**src/rtl/watch_time_core.sv**
```systemverilog
// watch_time_core
// Timekeeping core for the watch display path. Divides the system clock down
// to a 10 ms tick, runs a cascaded centisecond/second/minute/hour counter, and
// offers a button-driven adjust mode that steps one field at a time.
//
// Ports:
//   clk              system clock, rising edge
//   rst              asynchronous active-low reset
//   btn_mode         pulse: toggle RUN / ADJUST
//   btn_sel          pulse: cycle adjusted field sec -> min -> hour -> sec
//   btn_up/btn_down  pulses: step selected field (both together = no change)
//   msec/sec/min/hour  registered time fields
//   adjust_digit_sel one-hot highlight {sec,min,hour,0}, zero in RUN
//   adjusting        high in any ADJUST state
module watch_time_core #(
  parameter int CLK_FREQ  = 100_000_000,
  parameter int TICK_HZ   = 100,
  parameter int INIT_HOUR = 12
) (
  input  logic       clk,
  input  logic       rst,
  input  logic       btn_mode,
  input  logic       btn_sel,
  input  logic       btn_up,
  input  logic       btn_down,
  output logic [6:0] msec,
  output logic [5:0] sec,
  output logic [5:0] min,
  output logic [4:0] hour,
  output logic [3:0] adjust_digit_sel,
  output logic       adjusting
);

  localparam int DIV = CLK_FREQ / TICK_HZ;
  localparam int PW  = (DIV > 1) ? $clog2(DIV) : 1;
  localparam logic [PW-1:0] PRESC_LAST = PW'(DIV - 1);

  typedef enum logic [1:0] {
    ST_RUN      = 2'd0,
    ST_ADJ_SEC  = 2'd1,
    ST_ADJ_MIN  = 2'd2,
    ST_ADJ_HOUR = 2'd3
  } state_e;

  state_e          state_q, state_d;
  logic [PW-1:0]   presc_q, presc_d;
  logic [6:0]      msec_q, msec_d;
  logic [5:0]      sec_q, sec_d;
  logic [5:0]      min_q, min_d;
  logic [4:0]      hour_q, hour_d;
  logic [3:0]      sel_q, sel_d;
  logic            adjusting_q, adjusting_d;
  logic            tick_s;
  logic            step_en_s;

  // Modulo step of one field; never produces a carry out of the field.
  function automatic logic [5:0] step_wrap(input logic [5:0] val,
                                           input logic       up,
                                           input logic [5:0] last);
    logic [5:0] res;
    if (up) begin
      if (val == last) res = 6'd0;
      else             res = val + 6'd1;
    end else begin
      if (val == 6'd0) res = last;
      else             res = val - 6'd1;
    end
    return res;
  endfunction

  // The prescaler only runs in RUN, so the tick is qualified by state.
  assign tick_s    = (state_q == ST_RUN) && (presc_q == PRESC_LAST);
  // Opposing up/down pulses cancel.
  assign step_en_s = btn_up ^ btn_down;

  // Next-state, counter cascade and adjust stepping.
  always_comb begin
    state_d     = state_q;
    presc_d     = presc_q;
    msec_d      = msec_q;
    sec_d       = sec_q;
    min_d       = min_q;
    hour_d      = hour_q;
    sel_d       = 4'b0000;
    adjusting_d = 1'b0;

    if (state_q == ST_RUN) begin
      // Time keeps advancing on the edge that also sees btn_mode.
      if (tick_s) begin
        presc_d = '0;
        if (msec_q == 7'd99) begin
          msec_d = 7'd0;
          if (sec_q == 6'd59) begin
            sec_d = 6'd0;
            if (min_q == 6'd59) begin
              min_d = 6'd0;
              if (hour_q == 5'd23) hour_d = 5'd0;
              else                 hour_d = hour_q + 5'd1;
            end else begin
              min_d = min_q + 6'd1;
            end
          end else begin
            sec_d = sec_q + 6'd1;
          end
        end else begin
          msec_d = msec_q + 7'd1;
        end
      end else begin
        presc_d = presc_q + PW'(1);
      end
      if (btn_mode) state_d = ST_ADJ_SEC;
      else          state_d = ST_RUN;
    end else begin
      if (btn_mode) begin
        // Restart the sub-second phase so the first tick is a full DIV away.
        state_d = ST_RUN;
        presc_d = '0;
        msec_d  = 7'd0;
      end else if (btn_sel) begin
        case (state_q)
          ST_ADJ_SEC: state_d = ST_ADJ_MIN;
          ST_ADJ_MIN: state_d = ST_ADJ_HOUR;
          default:    state_d = ST_ADJ_SEC;
        endcase
      end else if (step_en_s) begin
        case (state_q)
          ST_ADJ_SEC:  sec_d  = step_wrap(sec_q, btn_up, 6'd59);
          ST_ADJ_MIN:  min_d  = step_wrap(min_q, btn_up, 6'd59);
          ST_ADJ_HOUR: hour_d = 5'(step_wrap({1'b0, hour_q}, btn_up, 6'd23));
          default:     state_d = ST_RUN;
        endcase
      end else begin
        state_d = state_q;
      end
    end

    // Highlight is decoded from the next state so it lines up with the fields.
    case (state_d)
      ST_ADJ_SEC:  begin sel_d = 4'b1000; adjusting_d = 1'b1; end
      ST_ADJ_MIN:  begin sel_d = 4'b0100; adjusting_d = 1'b1; end
      ST_ADJ_HOUR: begin sel_d = 4'b0010; adjusting_d = 1'b1; end
      default:     begin sel_d = 4'b0000; adjusting_d = 1'b0; end
    endcase
  end

  // State and output registers with asynchronous reset.
  always_ff @(posedge clk or negedge rst) begin
    if (!rst) begin
      state_q     <= ST_RUN;
      presc_q     <= '0;
      msec_q      <= 7'd0;
      sec_q       <= 6'd0;
      min_q       <= 6'd0;
      hour_q      <= 5'(INIT_HOUR);
      sel_q       <= 4'b0000;
      adjusting_q <= 1'b0;
    end else begin
      state_q     <= state_d;
      presc_q     <= presc_d;
      msec_q      <= msec_d;
      sec_q       <= sec_d;
      min_q       <= min_d;
      hour_q      <= hour_d;
      sel_q       <= sel_d;
      adjusting_q <= adjusting_d;
    end
  end

  assign msec             = msec_q;
  assign sec              = sec_q;
  assign min              = min_q;
  assign hour             = hour_q;
  assign adjust_digit_sel = sel_q;
  assign adjusting        = adjusting_q;

endmodule
```
**config.mk**
```make
export PLATFORM = asap7
export DESIGN_NAME = watch_time_core
export DESIGN_NICKNAME = d
export VERILOG_FILES = /design/src/rtl/watch_time_core.sv
export SDC_FILE = /design/constraint.sdc
export NUM_CORES = 1
export LEC_CHECK = 0
export BUFFER_PORTS_ARGS = -buffer_cell BUFx4_ASAP7_75t_R
export CAP_MARGIN = 20
export CELL_PAD_IN_SITES_DETAIL_PLACEMENT = 1
export CELL_PAD_IN_SITES_GLOBAL_PLACEMENT = 1
export CORE_ASPECT_RATIO = 2
export CORE_MARGIN = 1.2
export CORE_UTILIZATION = 30
export CORNER = BC
export DETAILED_ROUTE_END_ITERATION = 8
export PLACE_DENSITY_LB_ADDON = 0.12
export SETUP_SLACK_MARGIN = 30.0
export SKIP_LAST_GASP = 1
export SLEW_MARGIN = 20
export SYNTH_ARGS = -nofsm -noshare
export SYNTH_HDL_FRONTEND = slang
export SYNTH_SLANG_ARGS = --single-unit
```
**constraint.sdc**
```tcl
# times in ps, capacitances in fF
create_clock -name clk -period 510 [get_ports clk]
set_input_delay 25.5 -clock clk [delete_from_list [all_inputs] [get_ports clk]]
set_output_delay 25.5 -clock clk [all_outputs]
set_load 2 [all_outputs]
```
==> out/summary.txt, run 1 <==
=================================================================================================================
Maximum number of buffers from clock root to sink                                                               2
M4 routed WL                                                                                                34 µm
Initial Utilization                                                                                         0.307
Vias per std cell                                                                                            6.12
Cell area after synthesis                                                                                47.7 µm²
Number of cell rows                                                                                            65
Crit Reg-Reg Startpoint                                                                                state_q[1]
Mean Syn Cell Area                                                                                      0.130 µm²
Minimum period implied by the final worst setup slack                                                      281 ps
Number of detailed-route iterations in the first pass                                                           2
Combinational family with the most area after synthesis                                              simple AND/OR/NAND/NOR gates
Die area                                                                                                  229 µm²
Final setup vio count                                                                                           0
Data arrival time of the critical path                                                                     316 ps
Fill cell instance count of the final layout                                                                  958
Simple-Gate Fraction of Synth Area                                                                          0.272
Ports placed on the boundary                                                                                   35
Area of placed instances                                                                                 55.4 µm²
Category of the worst setup path capture point                                                          flip-flop
Floorplan die width                                                                                       11.3 µm
Skew-Pair Late Insertion Delay                                                                              45 ps
Path type of the worst setup path                                                                      reg -> reg
Kind of path behind the tightest hold check                                                           in -> async
Area share of xor/xnor cells in the synthesized design                                                     0.0572
Critical Path Source Type                                                                               flip-flop
Clock tree from TritonCTS                                                                                    done
Resize count post-CTS                                                                                           0
Routed wire length                                                                                        1.12 mm
Status                                                                                                  completed
Via count of the first global-routing pass                                                                  3,510
Hold_ws                                                                                                   3.48 ps
Cell Pwr Density                                                                                      8730 nW/µm²
Area Overhead vs Synth                                                                                      18.3%
Max Clk Rate                                                                                             3.56 GHz
# nets final                                                                                                  444
Maximum number of pins on one net before global-route repair                                                   51
Starting DRT DRC Count                                                                                         72
Leakage                                                                                                   28.9 nW
Top library cells by usage in the layout, fill and taps aside                                        55 x INVx1, 50 x DFFASRHQNx1, 50 x TIEHIx1
Number of distinct standard cells referenced by the synthesized netlist                                        32
VDD IR max                                                                                              0.00151 V
Prevailing post-synth register cell                                                                   DFFASRHQNx1
Minimum setup slack among reg-to-reg paths                                                                 229 ps
Required time of the critical path                                                                         545 ps
# hold bufs at CTS                                                                                              1
GPL Wtd Cong                                                                                                0.539
Endpoint of the worst-slack reg-to-reg timing path                                                         min[1]
Final core occ                                                                                              0.363
Number of clock buffers inserted by TritonCTS                                                                   5
Via total after detailed routing                                                                            3,482
Remaining routing DRC violations                                                                                0
CP Max Fanout                                                                                                  12
Reg clk slew, reported paths                                                                                22 ps
Antenna diode instance count                                                                                    0
Maximum clock skew at final layout                                                                        3.18 ps
Share of the synthesized area in compound gates (AO/OA/AOI/OAI)                                             0.187
Number of endpoints with negative hold slack in the final report                                                0
Number of nets with antenna violations after routing                                                            0
Final total negative setup slack                                                                             0 ps
Maximum level of the CTS H-tree                                                                                 2
Average detailed-routed wire length per instance                                                          1.96 µm
Seq/Total Area, Yosys                                                                                       0.397
Routed length on M2                                                                                        358 µm
Most common cell after layout, fill and taps aside                                                          INVx1
Area leader, netlist                                                                                  DFFASRHQNx1
Grt ovf                                                                                                         0
Final Max Tran Viols                                                                                            0
Core Region                                                                                               155 µm²
Top cells by area, synth                                                                             DFFASRHQNx1 40%, AO21x1 6.2%, XNOR2x2 5.7%
Synth top area share                                                                                        0.397
Die height                                                                                                20.2 µm
Number of synthesized register bits                                                                            50
Count of mapped cells out of synthesis                                                                        368
Slew @ Worst Pin                                                                                           130 ps
Wire length on M3                                                                                          690 µm
Post-DP HPWL                                                                                               854 µm
CTS root buf                                                                                                BUFx4
Count of synthesis-stage warnings from yosys                                                                    1
Normalized max-slew margin                                                                                  0.595
Ratio of final minimum period to clock period                                                               0.551
PnR Total Power                                                                                        0.000493 W
RSZ-0062 raised after global routing                                                                        false
Arithmetic-cell share of the synthesized area counting full adders, half adders and majority gates              0
Proportion of layout cells with a drive suffix above 1                                                      0.253
Worst reg-to-reg path cell count                                                                                5
Number of I/O port buffers                                                                                     33
Post-route cell area                                                                                     56.4 µm²
Post-CTS setup buffer count                                                                                     0
Async set-or-reset flop fraction in the synthesized netlist                                                  1.00
Count of maximum capacitance violations                                                                         0
Total global-route track usage                                                                             0.0619
Wire length of the first global-routing pass                                                              1.79 mm
Clock sink total                                                                                               50
=================================================================================================================
critical path: stages, from the launching register on:
cell         delay (ps)
DFFASRHQNx1          65
NAND2x1              49
OR5x1                44
AO221x1              65
NOR2x1               20
XNOR2x2              24
Yosys cell counts (2+ instances only):
master,number
AND2x2,12
AND3x1,20
AND4x1,7
AND5x1,5
AO21x1,34
AO221x1,2
AO22x1,3
AO32x1,4
AOI21x1,3
AOI22x1,3
BUFx2,17
BUFx6f,2
DFFASRHQNx1,50
INVx1,55
NAND2x1,19
NOR2x1,23
OA211x2,5
OA21x2,12
OAI21x1,15
OAI22x1,2
OR2x2,13
OR3x1,17
OR3x2,2
OR4x1,13
OR4x2,6
OR5x1,2
XNOR2x2,17
layout make-up:
| class | instances | area [µm²] | area share |
|---|---|---|---|
| Clock buffer | 8 | 0.991 | 0.0176 |
| Inverter | 55 | 2.41 | 0.0426 |
| Multi-Input combinational cell | 241 | 24.6 | 0.436 |
| Sequential cell | 50 | 19.0 | 0.336 |
| Tap cell | 130 | 3.79 | 0.0672 |
| Tie cell | 51 | 2.23 | 0.0395 |
| Timing Repair Buffer | 34 | 3.44 | 0.0610 |
kinds of logic (layout without fill, tap and decap cells):
logic type	after synthesis	in the layout
other cells	2	51
flops	50	50
compound gates	84	84
buf+inv	75	97
simple gates	140	140
xor+xnor	17	17
flip-flops by register name, summed over array words and instances, names as in the netlist:
register and flops:
presc_q 20, msec 7, min 6, sec 6, hour 5, adjust_digit_sel 3, state_q 2, adjusting 1
power by group:
group	internal [W]	leakage, nW	switching [W]
sequential	0.000138	5.36	0.0000446
combinational	0.000113	22.7	0.0000996
clock	0.0000481	0.805	0.0000486
metal layers:
layer  vias to the layer above  GRT usage  part of all wire
M4                          28    0.00951             0.030
M6                           0          0                 0
M5                           0     0.0198             0.029
M2                        2029      0.107              0.32
M1                        1340          -                 -
M3                          85      0.156              0.62
M7                           -          0                 0
through the flow:
step                cells  setup WS (ps)
detailed placement    560            233
global route          569            221
global placement      560            235
finish                569            229
floorplan             417            269
CTS                   569            230
worst max path at each step:
stage                     cells after the start        from     endpoint
final                                         5  state_q[1]       min[1]
after global routing                          5  state_q[1]       min[1]
after CTS                                     5  state_q[1]       min[1]
after detailed placement                      5  state_q[1]       min[1]
after global placement                        5  state_q[1]       min[1]
after floorplan                               7  presc_q[0]  presc_q[19]
Power figures use the tool's default switching activity.
==> run 2, diff against run 1 <==
ABC_AREA = 1   (was default)
clock period = 280 ps   (was 510 ps; I/O delays follow)
==> run 2 against run 1 <==
Register-to-register slack lost 170 ps. Clock power grew 63%. First-iteration DRC count shrank 53%. Global-route usage is essentially flat. Fmax grew 25%. Highest routed layer unchanged. Die area grew 15%. Largest power group unchanged.
==> out/summary.txt, run 2 <==
======================================================================================
Ratio of final minimum period to clock period                                    0.804
Post-CTS setup buffer count                                                          0
Number of synthesized register bits                                                 50
Area Overhead vs Synth                                                           18.0%
Post-route cell area                                                          66.4 µm²
Number of endpoints with negative hold slack in the final report                     0
Remaining routing DRC violations                                                     0
Clock tree from TritonCTS                                                         done
Area of placed instances                                                      65.2 µm²
Most common cell after layout, fill and taps aside                             NAND2x1
Routed length on M2                                                             413 µm
Top library cells by usage in the layout, fill and taps aside             60 x NAND2x1, 59 x INVx1, 51 x NOR2x1, 51 x OAI21x1
Category of the worst setup path capture point                               flip-flop
Maximum level of the CTS H-tree                                                      2
Reg clk slew, reported paths                                                     24 ps
Maximum number of buffers from clock root to sink                                    2
Number of detailed-route iterations in the first pass                                2
Kind of path behind the tightest hold check                                  in -> reg
Leakage                                                                        33.2 nW
Via count of the first global-routing pass                                       3,893
Slew @ Worst Pin                                                               99.7 ps
Seq/Total Area, Yosys                                                            0.337
Filler-free cell count of the finished design                                      667
Cells after DPL                                                                    654
Data arrival time of the critical path                                          259 ps
Initial Utilization                                                              0.305
Endpoint of the worst-slack reg-to-reg timing path                              sec[1]
Resize count post-CTS                                                                0
Number of distinct standard cells referenced by the synthesized netlist             36
Status                                                                       completed
Starting DRT DRC Count                                                              34
Minimum period implied by the final worst setup slack                           225 ps
Path type of the worst setup path                                           reg -> reg
Post-DP HPWL                                                                   1.06 mm
Register bank with the most flops                                              presc_q
CTS root buf                                                                     BUFx4
Die height                                                                     21.8 µm
Count of mapped cells out of synthesis                                             436
Most frequently used cell type in the post-synthesis netlist                   NAND2x1
Count of maximum capacitance violations                                              0
Floorplan die width                                                            12.1 µm
Clock sink total                                                                    50
Crit Reg-Reg Startpoint                                                     state_q[0]
Antenna diode instance count                                                         0
Critical Path Source Type                                                    flip-flop
Prevailing post-synth register cell                                        DFFASRHQNx1
Cell Pwr Density                                                          15,100 nW/µm²
Wire length of the first global-routing pass                                   2.07 mm
Required time of the critical path                                              313 ps
Routed wire length                                                             1.31 mm
Grt ovf                                                                              0
HP Start                                                                       btn_sel
Hold endpoint                                                               state_q[1]
Normalized max-slew margin                                                       0.688
Total global-route track usage                                                  0.0619
Number of cell rows                                                                 71
Skew-Pair Late Insertion Delay                                                   46 ps
Slowest cell delay on critical path                                              62 ps
GPL Wtd Cong                                                                     0.526
# hold bufs at CTS                                                                   4
Proportion of layout cells with a drive suffix above 1                           0.248
M4 routed WL                                                                     45 µm
Async set-or-reset flop fraction in the synthesized netlist                       1.00
Source of the critical timing path                                          state_q[0]
Cells traversed along the worst timing path                               NAND2x2, INVx1, NAND2x1, NAND2x2, INVx1, NAND2x2, OAI21x1
Worst reg-to-reg path cell count                                                     7
Ports placed on the boundary                                                        35
Mean Syn Cell Area                                                           0.129 µm²
Most common library cells after synthesis                                 60 x NAND2x1, 59 x INVx1, 51 x NOR2x1, 51 x OAI21x1, 50 x DFFASRHQNx1
Cell area after synthesis                                                     56.3 µm²
Slowest stage cell, crit path                                              DFFASRHQNx1
Number of clock buffers inserted by TritonCTS                                        5
RSZ-0062 raised after global routing                                             false
Synth top area share                                                             0.337
Final setup vio count                                                                0
Final Max Tran Viols                                                                 0
VDD IR max                                                                   0.00393 V
Wire length on M3                                                               825 µm
Number of I/O port buffers                                                          33
CP Max Fanout                                                                        7
Die area                                                                       263 µm²
Worst hold stages                                                                    3
Maximum number of pins on one net before global-route repair                        36
Minimum setup slack among reg-to-reg paths                                       55 ps
# nets final                                                                       530
Number of nets with antenna violations after routing                                 0
Final total negative setup slack                                                  0 ps
Max Clk Rate                                                                  4.44 GHz
Top cells by area, synth                                                  DFFASRHQNx1 34%, OAI21x1 11%, NAND2x1 9.3%
Core Region                                                                    184 µm²
Average detailed-routed wire length per instance                               1.97 µm
Maximum clock skew at final layout                                             3.96 ps
Area leader, netlist                                                       DFFASRHQNx1
Max reg flops                                                                       20
Via total after detailed routing                                                 3,876
Count of synthesis-stage warnings from yosys                                         1
CP dominant cell by count                                                      NAND2x2
Vias per std cell                                                                 5.81
======================================================================================
[run 2: worst max-delay path by stage]
stage | cells after the start | slack (ps) | end
5_1_grt | 7 | 43 | sec[2]
2_1_floorplan | 9 | 77 | min[2]
6_report | 7 | 55 | sec[1]
3_5_place_dp | 7 | 58 | sec[4]
4_1_cts | 7 | 53 | sec[1]
3_3_place_gp | 7 | 60 | sec[1]
[run 2: final cells by class]
cell class	count	area, µm²
timing repair buffer	44	4.26
tap	142	4.14
tie	51	2.23
clock inverter	3	0.292
clock buffer	5	0.510
sequential	50	19.0
multi-input combinational	302	32.7
inverter	70	3.31
fill	1138	118
[run 2: logic make-up after synthesis]
| kind of cell | after synthesis | synth area share |
|---|---|---|
| flip-flops | 50 | 0.337 |
| AND/OR/NAND/NOR | 172 | 0.302 |
| buffers and inverters | 82 | 0.0808 |
| other | 2 | 0.00155 |
| XOR/XNOR | 19 | 0.0542 |
| AO/OA/AOI/OAI | 111 | 0.224 |
[run 2: per-stage QoR]
stage	hold slack (ps)	setup slack [ps]	total power [W]	util
5_1_grt	0.559	42.5	0.00105	0.360
3_5_place_dp	33.3	57.8	0.000854	0.354
4_1_cts	0.331	52.7	0.00101	0.360
2_1_floorplan	-11.8	76.9	0.000742	-
6_report	2.44	54.8	0.00100	0.360
3_3_place_gp	34.4	59.8	0.000850	0.354
[run 2: power breakdown]
part / switching (W) / internal [W]
registers: 0.0000670 / 0.000242
clock network: 0.000107 / 0.0000519
logic: 0.000300 / 0.000237
[run 2: worst max-delay path: cells and delay by family (launching register included)]
family / cells / cell delay (ps)
buf+inv: 2 / 45
simple gates: 4 / 86
compound gates: 1 / 14
flops: 1 / 62
[run 2: routing by layer]
metal / track usage / vias up / share of wire
M1: - / 1515 / -
M7: 0 / - / 0
M3: 0.160 / 81 / 0.63
M6: 0 / 0 / 0
M5: 0.0162 / 0 / 0.022
M4: 0.0124 / 21 / 0.034
M2: 0.104 / 2259 / 0.31
==> run 3, diff against run 2 <==
clock period = 200 ps   (was 280 ps; I/O delays follow)
==> run 3 against run 2 <==
Worst hold slack improved by 1.4 ps. Via count increased by 6.6%. Combinational power increased by 67%. Fmax increased by 18%. Wire length increased by 11%. Critical path depth unchanged. Clock-buffer cell count increased by 2.
==> out/summary.txt, run 3 (same netlist as run 2, synthesis figures left out) <==
===============================================================================
Maximum level of the CTS H-tree                                               2
Number of cell rows                                                          71
Ports placed on the boundary                                                 35
Data arrival time of the critical path                                   223 ps
Final core occ                                                            0.403
CP bufs+invs                                                                  1
Initial Utilization                                                       0.305
Area of placed instances                                               69.1 µm²
Via count of the first global-routing pass                                4,297
CP Max Fanout                                                                12
Cells traversed along the worst timing path                        NOR2x1, NAND3x1, NOR3x2, AOI21x1, BUFx6f, OAI21x1, NAND2x1
Clock tree from TritonCTS                                                  done
Path type of the worst setup path                                    reg -> reg
Starting DRT DRC Count                                                       37
Maximum number of buffers from clock root to sink                             2
Area Overhead vs Synth                                                    32.1%
Number of detailed-route iterations in the first pass                         2
Ratio of final minimum period to clock period                             0.954
Most common cell after layout, fill and taps aside                        BUFx3
Via total after detailed routing                                          4,131
Maximum clock skew at final layout                                      3.33 ps
Number of nets with antenna violations after routing                          0
Antenna diode instance count                                                  0
Die height                                                              21.8 µm
Grt ovf                                                                       0
Maximum number of pins on one net before global-route repair                 33
Skew-Pair Late Insertion Delay                                            45 ps
Top library cells by usage in the layout, fill and taps aside      64 x BUFx3, 52 x INVx1, 51 x OAI21x1
Slew @ Worst Pin                                                         124 ps
CTS root buf                                                              BUFx4
Die area                                                                263 µm²
Minimum period implied by the final worst setup slack                    191 ps
Max Clk Rate                                                           5.24 GHz
Count of maximum capacitance violations                                       0
Vias per std cell                                                          5.62
Max reg flops                                                                20
Reg clk slew, reported paths                                              22 ps
Leakage                                                                 43.5 nW
VDD IR max                                                            0.00501 V
# nets final                                                                598
Final setup vio count                                                         0
Number of I/O port buffers                                                   33
Proportion of layout cells with a drive suffix above 1                    0.374
Clock sink total                                                             50
GPL Wtd Cong                                                              0.517
Family with the most delay on the worst path                       simple AND/OR/NAND/NOR gates
Status                                                                completed
Slowest stage cell, crit path                                       DFFASRHQNx1
Average detailed-routed wire length per instance                        1.99 µm
Floorplan die width                                                     12.1 µm
Hold_ws                                                                 3.88 ps
Slowest cell delay on critical path                                       52 ps
Critical Path Source Type                                             flip-flop
Register bank with the most flops                                       presc_q
Wire length of the first global-routing pass                            2.30 mm
Core Region                                                             184 µm²
Final total negative setup slack                                           0 ps
Remaining routing DRC violations                                              0
RSZ-0062 raised after global routing                                       true
Routed wire length                                                      1.46 mm
Number of clock buffers inserted by TritonCTS                                 5
Category of the worst setup path capture point                        flip-flop
Number of endpoints with negative hold slack in the final report              0
Normalized max-slew margin                                                0.612
Kind of path behind the tightest hold check                           in -> reg
Total global-route track usage                                           0.0700
Required time of the critical path                                       232 ps
Post-DP HPWL                                                            1.17 mm
Cell Pwr Density                                                   20,300 nW/µm²
Final Max Tran Viols                                                          0
PnR Total Power                                                       0.00151 W
Post-route cell area                                                   74.3 µm²
===============================================================================
[run 3: cell count changes in the layout (fill, tap and decap cells not counted), sizes merged]
cell	previous run	this run
INV	73	71
BUF	49	119
[run 3: what timing repair did]
action	4_1_cts	5_1_grt
hold buffers	5	0
endpoints found under the hold margin	33	0
setup buffers	20	7
resized for setup	14	16
pin swaps	16	20
setup endpoints to repair	44	43
cloned	1	0
[run 3: where the power goes]
group          internal [W]  switching [W]
Clock             0.0000760       0.000128
Combinational      0.000412       0.000483
Sequential         0.000339      0.0000690
Total              0.000827       0.000680
[run 3: area by class of cell]
type                            count  area [µm²]
Clock buffer                        7       0.656
Clock inverter                      1      0.0729
Fill cell                        1197         110
Inverter                           70        3.44
Multi-Input combinational cell    302        34.1
Sequential cell                    50        19.0
Tap cell                          142        4.14
Tie cell                           51        2.23
Timing Repair Buffer              112        10.8
[run 3: final timing paths]
kind	endpoint	slack, ps	start	cells past startpoint
max in group asynchronous	hour[2]	119	rst	4
max reg2reg	min[0]	9	presc_q[2]	7
min	state_q[0]	4	btn_mode	3
min in group asynchronous	min[0]	7	rst	4
max	min[0]	9	presc_q[2]	7
min reg2reg	hour[4]	52	hour[4]	3
[run 3: metal layers]
| metal | global-route usage | wire length, µm | up-vias | part of all wire |
|---|---|---|---|---|
| M1 | - | - | 1648 | - |
| M2 | 0.113 | 436 | 2379 | 0.30 |
| M3 | 0.187 | 954 | 79 | 0.65 |
| M4 | 0.0111 | 38 | 25 | 0.026 |
| M5 | 0.0180 | 29 | 0 | 0.020 |
| M6 | 0 | 0 | 0 | 0 |
| M7 | 0 | 0 | - | 0 |
[run 3: stage by stage]
step	setup WS (ps)	instances
after floorplan	-2.87	485
after global placement	6.68	694
after detailed placement	2.87	694
after CTS	7.97	728
after global routing	0.906	735
final	9.18	735
[run 3: worst reg2reg max path: stages (launching register included)]
cell and delay, ps:
DFFASRHQNx1 52, NOR2x1 20, NAND3x1 25, NOR3x2 22, AOI21x1 16, BUFx6f 20, OAI21x1 13, NAND2x1 10
